File: config.mk
export PLATFORM = asap7
export DESIGN_NAME = digit_serial_add
export DESIGN_NICKNAME = d
export VERILOG_FILES = /design/src/rtl/digit_serial_add_pkg.sv /design/src/rtl/digit_serial_add_ripple_slice.sv /design/src/rtl/digit_serial_add.sv
export SDC_FILE = /design/constraint.sdc
export NUM_CORES = 1
export LEC_CHECK = 0
export BUFFER_PORTS_ARGS = -buffer_cell BUFx2_ASAP7_75t_R
export CORE_MARGIN = 1.5
export CORE_UTILIZATION = 55
export CORNER = TC
export CTS_CLUSTER_SIZE = 16
export DETAILED_ROUTE_END_ITERATION = 8
export GPL_TIMING_DRIVEN = 1
export PLACE_DENSITY = 0.8
export SYNTH_ARGS = -nofsm -noshare
export SYNTH_HDL_FRONTEND = slang
export SYNTH_SLANG_ARGS = --single-unit
File: constraint.sdc
# times in ps, capacitances in fF
create_clock -name clk -period 690 [get_ports clk]
set_clock_uncertainty 20 [all_clocks]
set_input_delay 138 -clock clk [delete_from_list [all_inputs] [get_ports clk]]
set_output_delay 138 -clock clk [all_outputs]
set_load 0.5 [all_outputs]
File: src/rtl/digit_serial_add_pkg.sv
// digit_serial_add_pkg
//   Shared definitions for the digit-serial adder/subtractor:
//   - state_e      : FSM state encoding (IDLE=0, RUN=1, DONE=2)
//   - width_legal  : WIDTH/DIGIT legality test used at elaboration
//   - full_add     : single-bit full-adder cell, returns {carry, sum}
package digit_serial_add_pkg;

    typedef enum logic [1:0] {
        ST_IDLE = 2'd0,
        ST_RUN  = 2'd1,
        ST_DONE = 2'd2
    } state_e;

    function automatic bit width_legal(input int width, input int digit);
        return (digit >= 1) && (digit <= width) && ((width % digit) == 0);
    endfunction

    function automatic logic [1:0] full_add(input logic x, input logic y, input logic ci);
        return {(x & y) | (x & ci) | (y & ci), x ^ y ^ ci};
    endfunction

endpackage

File: src/rtl/digit_serial_add_ripple_slice.sv
// ripple_slice
//   DIGIT-wide combinational ripple-carry adder built from full_add cells.
//   Ports:
//     x, y   in  [DIGIT]  addend digits
//     ci     in  1        carry into bit 0
//     sum    out [DIGIT]  digit sum
//     co     out 1        carry out of the top bit
//     c_msb  out 1        carry into the top bit (for overflow detection)
module ripple_slice
    import digit_serial_add_pkg::*;
#(
    parameter int DIGIT = 8
) (
    input  logic [DIGIT-1:0] x,
    input  logic [DIGIT-1:0] y,
    input  logic             ci,
    output logic [DIGIT-1:0] sum,
    output logic             co,
    output logic             c_msb
);

    logic [DIGIT:0] c;

    assign c[0] = ci;

    for (genvar i = 0; i < DIGIT; i++) begin : g_fa
        assign {c[i+1], sum[i]} = full_add(x[i], y[i], c[i]);
    end

    assign co    = c[DIGIT];
    assign c_msb = c[DIGIT-1];

endmodule

File: src/rtl/digit_serial_add.sv
// digit_serial_add
//   Multi-cycle adder/subtractor processing DIGIT bits per clock over
//   N = WIDTH/DIGIT cycles, with a carry register linking the digits.
//   Ports:
//     clk    in   rising-edge clock
//     rst    in   synchronous active-high reset
//     start  in   request, accepted in IDLE or DONE
//     a, b   in   [WIDTH] operands, sampled with an accepted start
//     cin    in   carry-in for add (ignored for sub)
//     sub    in   0: a+b+cin, 1: a-b
//     s      out  [WIDTH] result, valid from done until next accepted start
//     cout   out  carry out of MSB (sub: 1 = no borrow)
//     ovf    out  signed overflow
//     busy   out  high while in RUN
//     done   out  one-cycle completion pulse
module digit_serial_add
    import digit_serial_add_pkg::*;
#(
    parameter int WIDTH = 32,
    parameter int DIGIT = 8
) (
    input  logic             clk,
    input  logic             rst,
    input  logic             start,
    input  logic [WIDTH-1:0] a,
    input  logic [WIDTH-1:0] b,
    input  logic             cin,
    input  logic             sub,
    output logic [WIDTH-1:0] s,
    output logic             cout,
    output logic             ovf,
    output logic             busy,
    output logic             done
);

    localparam int N     = WIDTH / DIGIT;
    localparam int IDX_W = (N > 1) ? $clog2(N) : 1;

    if (!width_legal(WIDTH, DIGIT)) begin : g_bad_cfg
        $error("digit_serial_add: WIDTH must be a multiple of DIGIT with 1 <= DIGIT <= WIDTH");
    end

    state_e             state_q, state_d;
    logic [IDX_W-1:0]   idx_q, idx_d;
    logic [WIDTH-1:0]   a_q, a_d;
    logic [WIDTH-1:0]   b_q, b_d;
    logic               carry_q, carry_d;
    logic [WIDTH-1:0]   s_q, s_d;
    logic               cout_q, cout_d;
    logic               ovf_q, ovf_d;
    logic               busy_q, busy_d;
    logic               done_q, done_d;

    logic [31:0]        base;
    logic [DIGIT-1:0]   x_dig, y_dig, sum_dig;
    logic               co_dig, msb_dig;
    logic               last;

    // b is stored pre-inverted for subtraction, so the slice only ever adds.
    assign base  = 32'(idx_q) * 32'(DIGIT);
    assign x_dig = a_q[base +: DIGIT];
    assign y_dig = b_q[base +: DIGIT];
    assign last  = (idx_q == IDX_W'(N - 1));

    ripple_slice #(.DIGIT(DIGIT)) u_slice (
        .x     (x_dig),
        .y     (y_dig),
        .ci    (carry_q),
        .sum   (sum_dig),
        .co    (co_dig),
        .c_msb (msb_dig)
    );

    always_comb begin
        state_d = state_q;
        idx_d   = idx_q;
        a_d     = a_q;
        b_d     = b_q;
        carry_d = carry_q;
        s_d     = s_q;
        cout_d  = cout_q;
        ovf_d   = ovf_q;
        busy_d  = 1'b0;
        done_d  = 1'b0;
        case (state_q)
            ST_IDLE, ST_DONE: begin
                if (start) begin
                    state_d = ST_RUN;
                    a_d     = a;
                    b_d     = b ^ {WIDTH{sub}};
                    carry_d = sub | cin;
                    idx_d   = '0;
                    busy_d  = 1'b1;
                end
            end
            ST_RUN: begin
                s_d[base +: DIGIT] = sum_dig;
                carry_d            = co_dig;
                if (last) begin
                    state_d = ST_DONE;
                    cout_d  = co_dig;
                    // On the final digit the slice's top bit is bit WIDTH-1.
                    ovf_d   = co_dig ^ msb_dig;
                    done_d  = 1'b1;
                end else begin
                    idx_d  = idx_q + IDX_W'(1);
                    busy_d = 1'b1;
                end
            end
            default: state_d = ST_IDLE;
        endcase
    end

    always_ff @(posedge clk) begin
        if (rst) begin
            state_q <= ST_IDLE;
            idx_q   <= '0;
            a_q     <= '0;
            b_q     <= '0;
            carry_q <= 1'b0;
            s_q     <= '0;
            cout_q  <= 1'b0;
            ovf_q   <= 1'b0;
            busy_q  <= 1'b0;
            done_q  <= 1'b0;
        end else begin
            state_q <= state_d;
            idx_q   <= idx_d;
            a_q     <= a_d;
            b_q     <= b_d;
            carry_q <= carry_d;
            s_q     <= s_d;
            cout_q  <= cout_d;
            ovf_q   <= ovf_d;
            busy_q  <= busy_d;
            done_q  <= done_d;
        end
    end

    assign s    = s_q;
    assign cout = cout_q;
    assign ovf  = ovf_q;
    assign busy = busy_q;
    assign done = done_q;

endmodule

# [Word level (Yosys, flattened, before mapping)]
# Cells that the tools add are included.
[word_totals] reg_bits=105 latch_bits=0 ram_bits=0 mem_bits_ro=0 in_bits=69 out_inout_bits=36 wordCells=104 mem_count=0
[classes] add_sub_neg=2 mul=0 div_mod_pow=0 magnitude_cmp=0 eq_ne=6 n_shift=4 n_mux=13 bitwise_logic=60 reduce_logical=9
[op_table] op="$shiftx 32x6->8" n=2
[op_table] op="$neg 5->34" n=1
[op_table] op="$shift 8x34->32 const A" n=1
[op_table] op="$shiftx 8x34->32" n=1
[op_table] op="$bwmux 32" n=1
[op_table] op="$xor 32x32->32" n=1
[op_table] op="$and 1x1->1" n=24
[op_table] op="$or 1x1->1" n=17
[op_table] op="$xor 1x1->1" n=17
[op_table] op="$mux 2" n=4
[op_table] op="$pmux 2 s2" n=2
[op_table] op="$reduce_and 2->1" n=4
[op_table] op="$ne 2x2->1 const B" n=3
[op_table] op="$eq 2x2->1 const B" n=2
[op_table] op="$mux 1" n=4
[op_table] op="$pmux 1 s2" n=2
[op_table] op="$reduce_or 2->1" n=2
[op_table] op="$reduce_and 3->1" n=1
[op_table] op="$add 2x1->2 const B" n=1
[op_table] op="$eq 2x1->1 const B" n=1
[op_table] op="$logic_not 2->1" n=1
[op_table] op="$reduce_bool 2->1" n=1
[op_table] op="$not 1->1" n=1

# [Logic depth before layout (Yosys ltp)]
# Gate-level depths: netlist of the first run.
[logic_depth] depth_word=26 ltp_mapped=20 mapped_depth_nobuf=19

# [By module]
# A second synthesis of the first run with hierarchy kept.
[hier_totals] hier_cells=575 hier_area_um2=76.239
[modules_own_cells] mod="digit_serial_add" instances=1 cells_each=553 area_each_um2=73.585
[modules_own_cells] mod="ripple_slice" instances=1 cells_each=22 area_each_um2=2.654

# [Least setup slack after synthesis of the first run]
# No wires, ideal clock.
[synth_timing] path_kind="register -> register" start="register idx_q[1]" end="register s_q[31], in the netlist s[31]" setup_time_ps=20.1 arrival_time_ps=605.0 t_required_ps=649.9 setup_slack_ps=44.9 stages_incl_launch_ff=20 period_less_slack_ps=645.1 cell_sequence="DFFHQNx1 -> BUFx3 -> BUFx2 -> AND2x2 -> AO21x1 -> OA21x2 -> FAx1 -> FAx1 -> FAx1 -> INVx1 -> FAx1 -> FAx1 -> INVx1 -> FAx1 -> INVx1 -> FAx1 -> INVx1 -> FAx1 -> INVx1 -> OA211x2"
[synth_between] elab_chain_cells=25 word_cells_on_any_way=57
[synth_lines] element="start, declared" line_no="digit_serial_add.sv:44" rtl="logic [IDX_W-1:0] idx_q, idx_d;"
[synth_lines] element="start signal, assigned" line_no="digit_serial_add.sv:128" rtl="idx_q <= idx_d;"
[synth_lines] element="$shiftx 32x6->8, on equally long branches" line_no="digit_serial_add.sv:61, digit_serial_add.sv:62"
[synth_lines] element="$and 1x1->1" line_no="digit_serial_add_pkg.sv:19" rtl="return {(x & y) | (x & ci) | (y & ci), x ^ y ^ ci};"
[synth_lines] element="$or 1x1->1 (2 in a row)" line_no="digit_serial_add_pkg.sv:19"
[synth_lines] element="$and 1x1->1" line_no="digit_serial_add_pkg.sv:19"
[synth_lines] element="$or 1x1->1 (2 in a row)" line_no="digit_serial_add_pkg.sv:19"
[synth_lines] element="$and 1x1->1" line_no="digit_serial_add_pkg.sv:19"
[synth_lines] element="$or 1x1->1 (2 in a row)" line_no="digit_serial_add_pkg.sv:19"
[synth_lines] element="$and 1x1->1" line_no="digit_serial_add_pkg.sv:19"
[synth_lines] element="[... 3 more ...]"
[synth_lines] element="$or 1x1->1 (2 in a row)" line_no="digit_serial_add_pkg.sv:19"
[synth_lines] element="$and 1x1->1" line_no="digit_serial_add_pkg.sv:19"
[synth_lines] element="$or 1x1->1 (2 in a row)" line_no="digit_serial_add_pkg.sv:19"
[synth_lines] element="$and 1x1->1" line_no="digit_serial_add_pkg.sv:19"
[synth_lines] element="$or 1x1->1 (2 in a row)" line_no="digit_serial_add_pkg.sv:19"
[synth_lines] element="$xor 1x1->1" line_no="digit_serial_add_pkg.sv:19"
[synth_lines] element="$shiftx 8x34->32" line_no="digit_serial_add.sv:97" rtl="s_d[base +: DIGIT] = sum_dig;"
[synth_lines] element="$bwmux 32 (*)" line_no="digit_serial_add.sv:97"
[synth_lines] element="end signal, assigned" line_no="digit_serial_add.sv:121" rtl="s_q <= '0;"
[synth_lines] element="end signal, assigned" line_no="digit_serial_add.sv:132" rtl="s_q <= s_d;"
[synth_lines] element="end, declared" line_no="digit_serial_add.sv:48" rtl="logic [WIDTH-1:0] s_q, s_d;"
# Every way passes the cells marked *; elsewhere a longest branch is shown, timed or not.
# A chain may end at the register's enable or synchronous reset.

# [Worst setup path after layout of the first run]
[layout_timing] start="register idx_q[1]" end="register s_q[23], in the netlist s[23]"
# Same word-level chain as after synthesis.

==> impl_metrics.tcl, run 1 <==
set metrics [dict create \
    status "complete, no violations" \
    layout_common_cells "OA211x2, BUFx2, DFFHQNx1" \
    final.min_clock_period_ps 648.8 \
    ios 105 \
    synth.cell_area_sq_um 75.55 \
    place_area_sq_um 82.32 \
    hold_viol 0 \
    p_per_area_nw_per_um2 4757 \
    dp_hpwl_microns 1060 \
    startpoint_type "register" \
    path_buf_inv 5 \
    cts_max_level 3 \
    grt_pass1_vias 4671 \
    grt_max_degree 101 \
    critical_path_depth 17 \
    dieArea_sq_um 216.7 \
    clk_latency_ps 68 \
    drt_wl_total_microns 1401 \
    peakVddDrop_v 0.002618 \
    drtIter0Drc 131 \
    slew_violations 0 \
    rsz0062_at_grt "false" \
    arrival_ps 684 \
    syn_inst 577 \
    nNetsFinal 729 \
    critPathMaxFanout 22 \
    setup_viol_count_final 0 \
    clk_path_buf_depth 2 \
    critical-path-max-stage-delay_ps 103 \
    synth_ff_type "DFFHQNx1" \
    hp-start "s[2]" \
    drive_above_1_share_pct 46.27 \
    crit_chain "AND2x2 -> AO21x1 -> OA21x2 -> FAx1 -> FAx1 -> FAx1 -> INVx1 -> FAx1 -> FAx1 -> INVx1 -> FAx1 -> INVx1 -> FAx1 -> INVx1 -> FAx1 -> INVx1 -> OA211x2" \
    cp.required_ps 725 \
    worst_slack_ps 41.16 \
    seq_area_frac_synth_pct 40.52 \
    clk_pin_slew_worst_paths_ps 30 \
    whs_endpoint "s[2]" \
    synth_compound_area_share_pct 22.48 \
    tritoncts "built" \
    syn2layout_area_growth_pct 11.54 \
    synth_comb_area_leader "compound AO/OA/AOI/OAI gates" \
    clock_sinks 105 \
    ff2ff_path_depth 17 \
    cts_buffers 9 \
    core.rowCount 42 \
    synth.ff_latch_count 105 \
    cp_slowest_cell "DFFHQNx2" \
    port-buffer-count 104 \
    place_congestion 0.5581 \
    multi_input_area_sq_um 37.49 \
    synth_xor_area_share_pct 7.005 \
    yosysTopAreaCell "DFFHQNx1" \
    drc 0 \
    die_w_microns 14.72 \
    avgRoutedWirePerCell_microns 1.891 \
    hold_path_class "reg2reg" \
    fin_setup_tns_ps 0 \
    synth_fp_nets 654 \
    synth.top_cell.area_share_pct 40.52 \
    final_area_sq_um 84.27 \
    ys_async_sr_fraction_pct 0 \
    endpoint_kind "register" \
    tightest_slew_ps 292.3 \
    ctsHoldBuffers 0 \
    total_power_mw 0.4009 \
    globalRouteTotalUtil_pct 7.875 \
    r2r-start "idx_q[1]" \
    fp.dieH_microns 14.72 \
    timing.max_cap.violations 0 \
    vias_per_cell 6.762 \
    crit_type "reg2reg" \
    power_leakage_nw 73.78 \
    synth_area_leaders "DFFHQNx1, OA211x2, NAND2x1" \
    firstDrtPassIters 4 \
    final_util_pct 63.71 \
    synthAdderAreaFrac_pct 2.161 \
    cts_setup_buffers 0 \
    overflow 0 \
    instances_no_fill 741 \
    ant_nets 0 \
    dp.cells 725 \
    core_sq_um 132.3 \
    fin_crit_sh_pct 94.03 \
    whs_ps 53.16 \
    r2r_slack_ps 41 \
    path_common_cell "FAx1" \
    r2r_end "s[23]" \
    nFillCells 681 \
    grt_pass1_wl_microns 2223 \
    ff_latch_area_sq_um 30.63 \
    pre_cts_slack_ps 40.31 \
    cpLargestDelayFamily "adder cells" \
    yosys.area_share.simple_pct 17.97 \
    antennaDiodeCount 0 \
    clockRootBuffer "BUFx4" \
    avgSynthCellArea_sq_um 0.1309 \
    synth.distinct_cells 28 \
    start_util_pct 57.12 \
    num_vias 5011 \
    yosysWarnings 1 \
    max_freq_ghz 1.541 \
    min_path_cells 2 \
    final_common_cell "OA211x2" \
    relSlewSlack_pct 8.657 \
]
[worst max-delay path by stage]
| stage | from | to | slack, ps |
|---|---|---|---|
| finish | idx_q[1] | s[23] | 41 |
| global route | idx_q[1] | s[15] | 5 |
| CTS | idx_q[0] | s[15] | 40 |
| detailed placement | idx_q[0] | s[23] | 40 |
| global placement | idx_q[0] | s[31] | 55 |
| floorplan | idx_q[1] | s[31] | 45 |
[power by group]
group / total, mW / internal, mW / switching [mW]
sequential: 0.205 / 0.196 / 0.00937
clock: 0.108 / 0.0456 / 0.0620
combinational: 0.0882 / 0.0459 / 0.0423
total: 0.401 / 0.287 / 0.114
[what timing repair did]
item                                    CTS  global route
gates resized for setup                   0             1
hold endpoints to repair                  0             0
endpoints found under the setup margin    0             3
[metal layers]
layer	track usage [%]	up-vias	routed length (microns)
M7	0	-	0
M6	0	0	0
M5	2.985	0	69
M4	2.712	66	131
M3	14.53	272	631
M2	18.41	2643	568
M1	-	2030	-
[cell usage after synthesis (2+ instances only)]
cell type	number
AND2x2	7
OR2x2	14
NOR2x1	14
NAND2x1	100
OAI21x1	6
XNOR2x2	13
DFFHQNx1	105
BUFx2	34
OR3x1	2
OA211x2	108
OA21x2	7
BUFx3	7
AO21x1	27
INVx2	2
AND4x1	2
FAx1	8
OR4x1	3
XOR2x2	20
INVx1	76
AOI21x1	3
AND3x1	9
BUFx6f	4
[registers in the layout, indices dropped and copies added, names as in the netlist, 2 cells and up]
| name | flops |
|---|---|
| a_q | 32 |
| b_q | 32 |
| s | 32 |
| idx_q | 2 |
| state_q | 2 |
[layout make-up]
class,count,area share (%)
Clock inverter,4,0.4671
Sequential cell,105,36.35
Inverter,79,4.204
Timing Repair Buffer,110,9.758
Multi-Input combinational cell,347,44.48
Clock buffer,12,1.834
Tap cell,84,2.907
[cell families (layout without fill, tap and decap cells)]
| logic type | count (synthesis) | count (layout) |
|---|---|---|
| and+or+nand+nor | 153 | 153 |
| buffers and inverters | 125 | 205 |
| DFF | 105 | 105 |
| xor gates and xnor gates | 33 | 33 |
| adders and majority gates | 8 | 8 |
| AOI/OAI and AO/OA | 153 | 153 |
[worst reg2reg max path, stage delays in order (launching register included)]
cell and delay (ps):
DFFHQNx2 103, AND2x2 42, AO21x1 24, OA21x2 28, FAx1 34, FAx1 39, FAx1 32, INVx1 18
FAx1 34, FAx1 29, INVx1 21, FAx1 22, INVx1 19, FAx1 28, INVx1 22, FAx1 63
INVx1 25, OA211x2 31
Note: power is estimated with default switching activity, not from simulation.
==> run 2: changes to the inputs <==
==> constraint.sdc (replaced) <==
# times in ps, capacitances in fF
create_clock -name clk -period 650 [get_ports clk]
set_clock_uncertainty 20 [all_clocks]
set_input_delay 0 -clock clk [delete_from_list [all_inputs] [get_ports clk]]
set_output_delay 0 -clock clk [all_outputs]
set_load 0.5 [all_outputs]
==> run 2 against run 1 <==
  * The run now ends with slew limit unresolved
  * Setup slack got worse by 8.2 ps
  * Clock power up 33%
  * Sequential cell count did not move
  * Critical path type unchanged
  * Total power grew 21%
  * Non-clock buffer count rose by 230
==> impl_metrics.tcl, run 2 (same netlist as run 1, synthesis figures left out) <==
set metrics [dict create \
    status "finished with violations" \
    violations "slew limit" \
    layout_common_cells "BUFx2, OA211x2, DFFHQNx1" \
    final.min_clock_period_ps 617.0 \
    firstDrtPassIters 6 \
    antennaDiodeCount 0 \
    drtIter0Drc 237 \
    p_switching_mw 0.1307 \
    setup_viol_count_final 0 \
    drc 0 \
    cts_buffers 9 \
    worst_slack_ps 32.96 \
    timing.max_cap.violations 0 \
    r2r_end "carry_q" \
    grt_pass1_wl_microns 2589 \
    p_per_area_nw_per_um2 4765 \
    p_clk_share_pct 29.7 \
    fin_crit_sh_pct 94.93 \
    critical-path-max-stage-delay_ps 72 \
    start_util_pct 57.12 \
    clock_sinks 105 \
    drt_wl_total_microns 1795 \
    die_w_microns 14.72 \
    grt_pass1_vias 5688 \
    ff2ff_path_depth 21 \
    r2r-start "idx_q[1]" \
    dieArea_sq_um 216.7 \
    cts_max_level 3 \
    clk_pin_slew_worst_paths_ps 30 \
    num_vias 6277 \
    dp_hpwl_microns 1042 \
    power.internal_mw 0.3553 \
    power_leakage_nw 92.32 \
    drive_above_1_share_pct 60.09 \
    combPwrFrac_pct 25.6 \
    share_seq_of_total_power_pct 44.7 \
    hold_viol 0 \
    grt_max_degree 101 \
    place_congestion 0.5474 \
    hp-start "b[25]" \
    core.rowCount 42 \
    endpoint_kind "register" \
    fp.dieH_microns 14.72 \
    r2r_slack_ps 33 \
    tightest_slew_ps 339.4 \
    clk_latency_ps 68 \
    path_common_cell "FAx1" \
    critPathMaxFanout 6 \
    whs_endpoint "b_q[25]" \
    crit_chain "BUFx3 -> NAND2x1 -> OA211x2 -> INVx1 -> OA21x2 -> FAx1 -> FAx1 -> FAx1 -> INVx1 -> FAx1 -> FAx1 -> INVx1 -> FAx1 -> INVx1 -> FAx1 -> INVx1 -> FAx1 -> INVx1 -> OA33x2 -> BUFx2 -> AND3x1" \
    rsz0062_at_grt "false" \
    ant_nets 0 \
    max_freq_ghz 1.621 \
    avgRoutedWirePerCell_microns 1.849 \
    hold_path_class "in2reg" \
    peakVddDrop_v 0.002429 \
    ff_latch_area_sq_um 30.63 \
    cp.required_ps 694 \
    relSlewSlack_pct -6.064 \
    pre_cts_slack_ps 26.12 \
    globalRouteTotalUtil_pct 9.247 \
    clockRootBuffer "BUFx4" \
    min_path_cells 6 \
    nFillCells 578 \
    crit_type "reg2reg" \
    ios 105 \
    swShare_pct 26.89 \
    syn2layout_area_growth_pct 35.02 \
    final_area_sq_um 102.0 \
    clk_path_buf_depth 2 \
    slew_violations 40 \
    place_area_sq_um 82.44 \
    final_common_cell "BUFx2" \
    fin_setup_tns_ps 0 \
    multi_input_area_sq_um 37.49 \
    core_sq_um 132.3 \
    nNetsFinal 959 \
    port-buffer-count 104 \
    tritoncts "built" \
    cp_slowest_cell "DFFHQNx2" \
    overflow 0 \
    arrival_ps 661 \
    vias_per_cell 6.464 \
    startpoint_type "register" \
]
[run 2: cell types whose count changed in the layout (fill, tap and decap cells not counted), moves of 2 or more]
cell    change
INVx5       -2
BUFx2     +222
BUFx3       +7
BUFx24      +2
BUFx4f      +2
[run 2: repair_timing]
action	CTS	global route
setup buffers	0	5
hold buffers	150	73
resized for setup	0	1
hold endpoints to repair	77	42
setup endpoints to repair	0	5
[run 2: worst max-delay path, delay by kind of cell, from the launching register on]
kind	cells	cell delay [ps]
simple gates	2	26
flops	1	72
compound gates	3	101
buf+inv	8	156
fa+ha+maj	8	239
[run 2: metal layers]
layer | global-route usage (%) | share of wire, % | routed length, microns | vias to the layer above
M4 | 3.099 | 9.9 | 177 | 69
M3 | 18.90 | 50 | 898 | 430
M6 | 0 | 0 | 0 | 2
M5 | 3.138 | 4.6 | 82 | 2
M1 | - | - | - | 2490
M7 | 0 | 0.22 | 4 | -
M2 | 19.90 | 35 | 633 | 3284
[run 2: how the worst max path moves through the flow]
stage                     slack [ps]      end     start  cells past startpoint
final                             33  carry_q  idx_q[1]                     21
after detailed placement          26    s[23]  idx_q[1]                     17
after CTS                         27    s[23]  idx_q[1]                     17
after global placement            36    s[31]  idx_q[1]                     17
after floorplan                    5    s[31]  idx_q[1]                     19
after global routing               2    s[23]  idx_q[1]                     19
[run 2: cell type report]
class                           count  area share, %
Timing Repair Buffer              340          24.57
Clock buffer                       14          2.415
Clock inverter                      2         0.3859
Sequential cell                   105          30.03
Multi-Input combinational cell    347          36.74
Tap cell                           84          2.401
Inverter                           79          3.459
[run 2: power by group through the flow]
| stage | registers, mW | clock network, mW | logic, mW |
|---|---|---|---|
| final | 0.217 | 0.144 | 0.124 |
| after global routing | 0.218 | 0.150 | 0.130 |
| after CTS | 0.217 | 0.144 | 0.112 |
| after detailed placement | 0.225 | 0 | 0.0942 |
| after global placement | 0.225 | 0 | 0.0930 |
| after floorplan | 0.223 | 0 | 0.0795 |
[run 2: through the flow]
stage	cells	hold slack, ps	util, %	power [mW]
floorplan	577	-7.229	-	0.3027
global placement	727	15.45	62.32	0.3182
detailed placement	727	15.91	62.32	0.3193
CTS	893	-34.24	72.75	0.4728
global route	971	0.7205	77.13	0.4976
finish	971	1.418	77.13	0.4861
==> run 3: changes to the inputs <==
==> constraint.sdc (replaced) <==
# times in ps, capacitances in fF
create_clock -name clk -period 650 [get_ports clk]
set_clock_uncertainty 20 [all_clocks]
set_input_delay 97.5 -clock clk [delete_from_list [all_inputs] [get_ports clk]]
set_output_delay 97.5 -clock clk [all_outputs]
set_load 0.5 [all_outputs]
==> run 3 against run 2 <==
  * The flow now finishes without violations
  * Maximum frequency increased by 0.52%
  * Cell area decreased by 16%
  * Die area unchanged
  * Combinational power is 23% lower
  * Routed wire length shrank 22%
==> impl_metrics.tcl, run 3 (same netlist as run 1, synthesis figures left out) <==
set metrics [dict create \
    ios 105 \
    relSlewSlack_pct 4.389 \
    dp_hpwl_microns 1042 \
    port-buffer-count 104 \
    globalRouteTotalUtil_pct 7.813 \
    drtIter0Drc 171 \
    hp-start "a[1]" \
    final_common_cell "OA211x2" \
    r2r_end "s[23]" \
    core.rowCount 42 \
    grt_max_degree 101 \
    num_vias 5013 \
    p_per_area_nw_per_um2 5306 \
    power.internal_mw 0.3352 \
    drt_wl_total_microns 1399 \
    tritoncts "built" \
    grt_pass1_wl_microns 2203 \
    tightest_slew_ps 306.0 \
    critPathMaxFanout 24 \
    fp.dieH_microns 14.72 \
    syn2layout_area_growth_pct 13.51 \
    cts_buffers 9 \
    start_util_pct 57.12 \
    hold_path_class "in2reg" \
    min_path_cells 2 \
    cts_max_level 3 \
    crit_chain "BUFx3 -> BUFx4f -> NOR2x1 -> AO21x1 -> AO21x1 -> FAx1 -> FAx1 -> INVx1 -> FAx1 -> FAx1 -> INVx1 -> FAx1 -> INVx1 -> FAx1 -> INVx1 -> FAx1 -> INVx1 -> OA211x2" \
    clk_pin_slew_worst_paths_ps 31 \
    fin_setup_tns_ps 0 \
    avgRoutedWirePerCell_microns 1.870 \
    swShare_pct 26.31 \
    combPwrFrac_pct 20.9 \
    r2r-start "idx_q[1]" \
    place_congestion 0.5474 \
    p_clk_share_pct 31.4 \
    max_freq_ghz 1.629 \
    core_sq_um 132.3 \
    crit_type "reg2reg" \
    dieArea_sq_um 216.7 \
    dp.cells 727 \
    slew_violations 0 \
    nNetsFinal 736 \
    layout_common_cells "OA211x2, DFFHQNx1, BUFx2" \
    arrival_ps 648 \
    r2r_slack_ps 36 \
    endpoint_kind "register" \
    peakVddDrop_v 0.002225 \
    grt_pass1_vias 4754 \
    total_power_mw 0.4550 \
    hold_viol 0 \
    ff2ff_path_depth 18 \
    power_leakage_nw 76.18 \
    clk_latency_ps 66 \
    vias_per_cell 6.702 \
    ant_nets 0 \
    share_seq_of_total_power_pct 47.7 \
    whs_ps 37.75 \
    p_switching_mw 0.1197 \
    timing.max_cap.violations 0 \
    firstDrtPassIters 4 \
    drive_above_1_share_pct 46.69 \
    whs_endpoint "a_q[1]" \
    cp.required_ps 684 \
    antennaDiodeCount 0 \
    path_common_cell "FAx1" \
    final.min_clock_period_ps 613.8 \
    startpoint_type "register" \
    clock_sinks 105 \
    clockRootBuffer "BUFx4" \
    rsz0062_at_grt "false" \
    fin_crit_sh_pct 94.44 \
    die_w_microns 14.72 \
    clk_path_buf_depth 2 \
    overflow 0 \
    setup_viol_count_final 0 \
    drc 0 \
    instances_no_fill 748 \
    critical-path-max-stage-delay_ps 72 \
    cp_slowest_cell "DFFHQNx2" \
    status "complete, no violations" \
]
==> run 3: how the worst max path moves through the flow <==
stage / startpoint / end / slack [ps] / depth (start not counted)
2_1_floorplan: idx_q[1] / s[31] / 5 / 19
3_3_place_gp: idx_q[1] / s[31] / 36 / 17
3_5_place_dp: idx_q[1] / s[23] / 26 / 17
4_1_cts: idx_q[1] / s[23] / 27 / 17
5_1_grt: idx_q[1] / s[23] / 2 / 19
6_report: idx_q[1] / s[23] / 36 / 18
==> run 3: cell type report <==
class                      count  area (sq um)
clock inverter                 2        0.3937
tap                           84         2.449
multi-input combinational    347         37.49
sequential                   105         30.63
timing repair buffer         117         8.806
clock buffer                  14         2.464
inverter                      79         3.528
fill                         665         46.51
==> run 3: power by group through the flow <==
stage               registers, mW  logic, mW  clock network [mW]
finish                      0.217     0.0951               0.143
global route                0.218      0.100               0.149
CTS                         0.217     0.0945               0.144
detailed placement          0.225     0.0942                   0
global placement            0.225     0.0930                   0
floorplan                   0.223     0.0795                   0
==> run 3: critical path, delay by kind of cell, from the launching register on <==
kind | cells | cell delay, ps
AOI/OAI and AO/OA | 3 | 81
adders and majority gates | 7 | 240
buffers and inverters | 7 | 167
DFF | 1 | 72
and+or+nand+nor | 1 | 16
==> run 3: per-stage QoR <==
step                      instance area (sq um)  setup WS [ps]  util [%]
after floorplan                           75.55          4.896         -
after global placement                    82.44          35.56     62.32
after detailed placement                  82.44          26.12     62.32
after CTS                                 85.29          26.75     64.48
after global routing                      85.76          2.221     64.84
final                                     85.76          36.16     64.84
==> run 3: repair_timing <==
action	in CTS	in global routing
resized for setup	0	1
endpoints found under the setup margin	0	4
setup buffers	0	5
endpoints found under the hold margin	0	0
hold buffers	0	0
==> run 3: routing by layer <==
layer,wire length [microns],track usage [%],vias up
M1,-,-,2044
M2,579,18.47,2647
M3,626,14.46,266
M4,123,2.564,56
M5,70,2.851,0
M6,0,0,0
M7,0,0,-
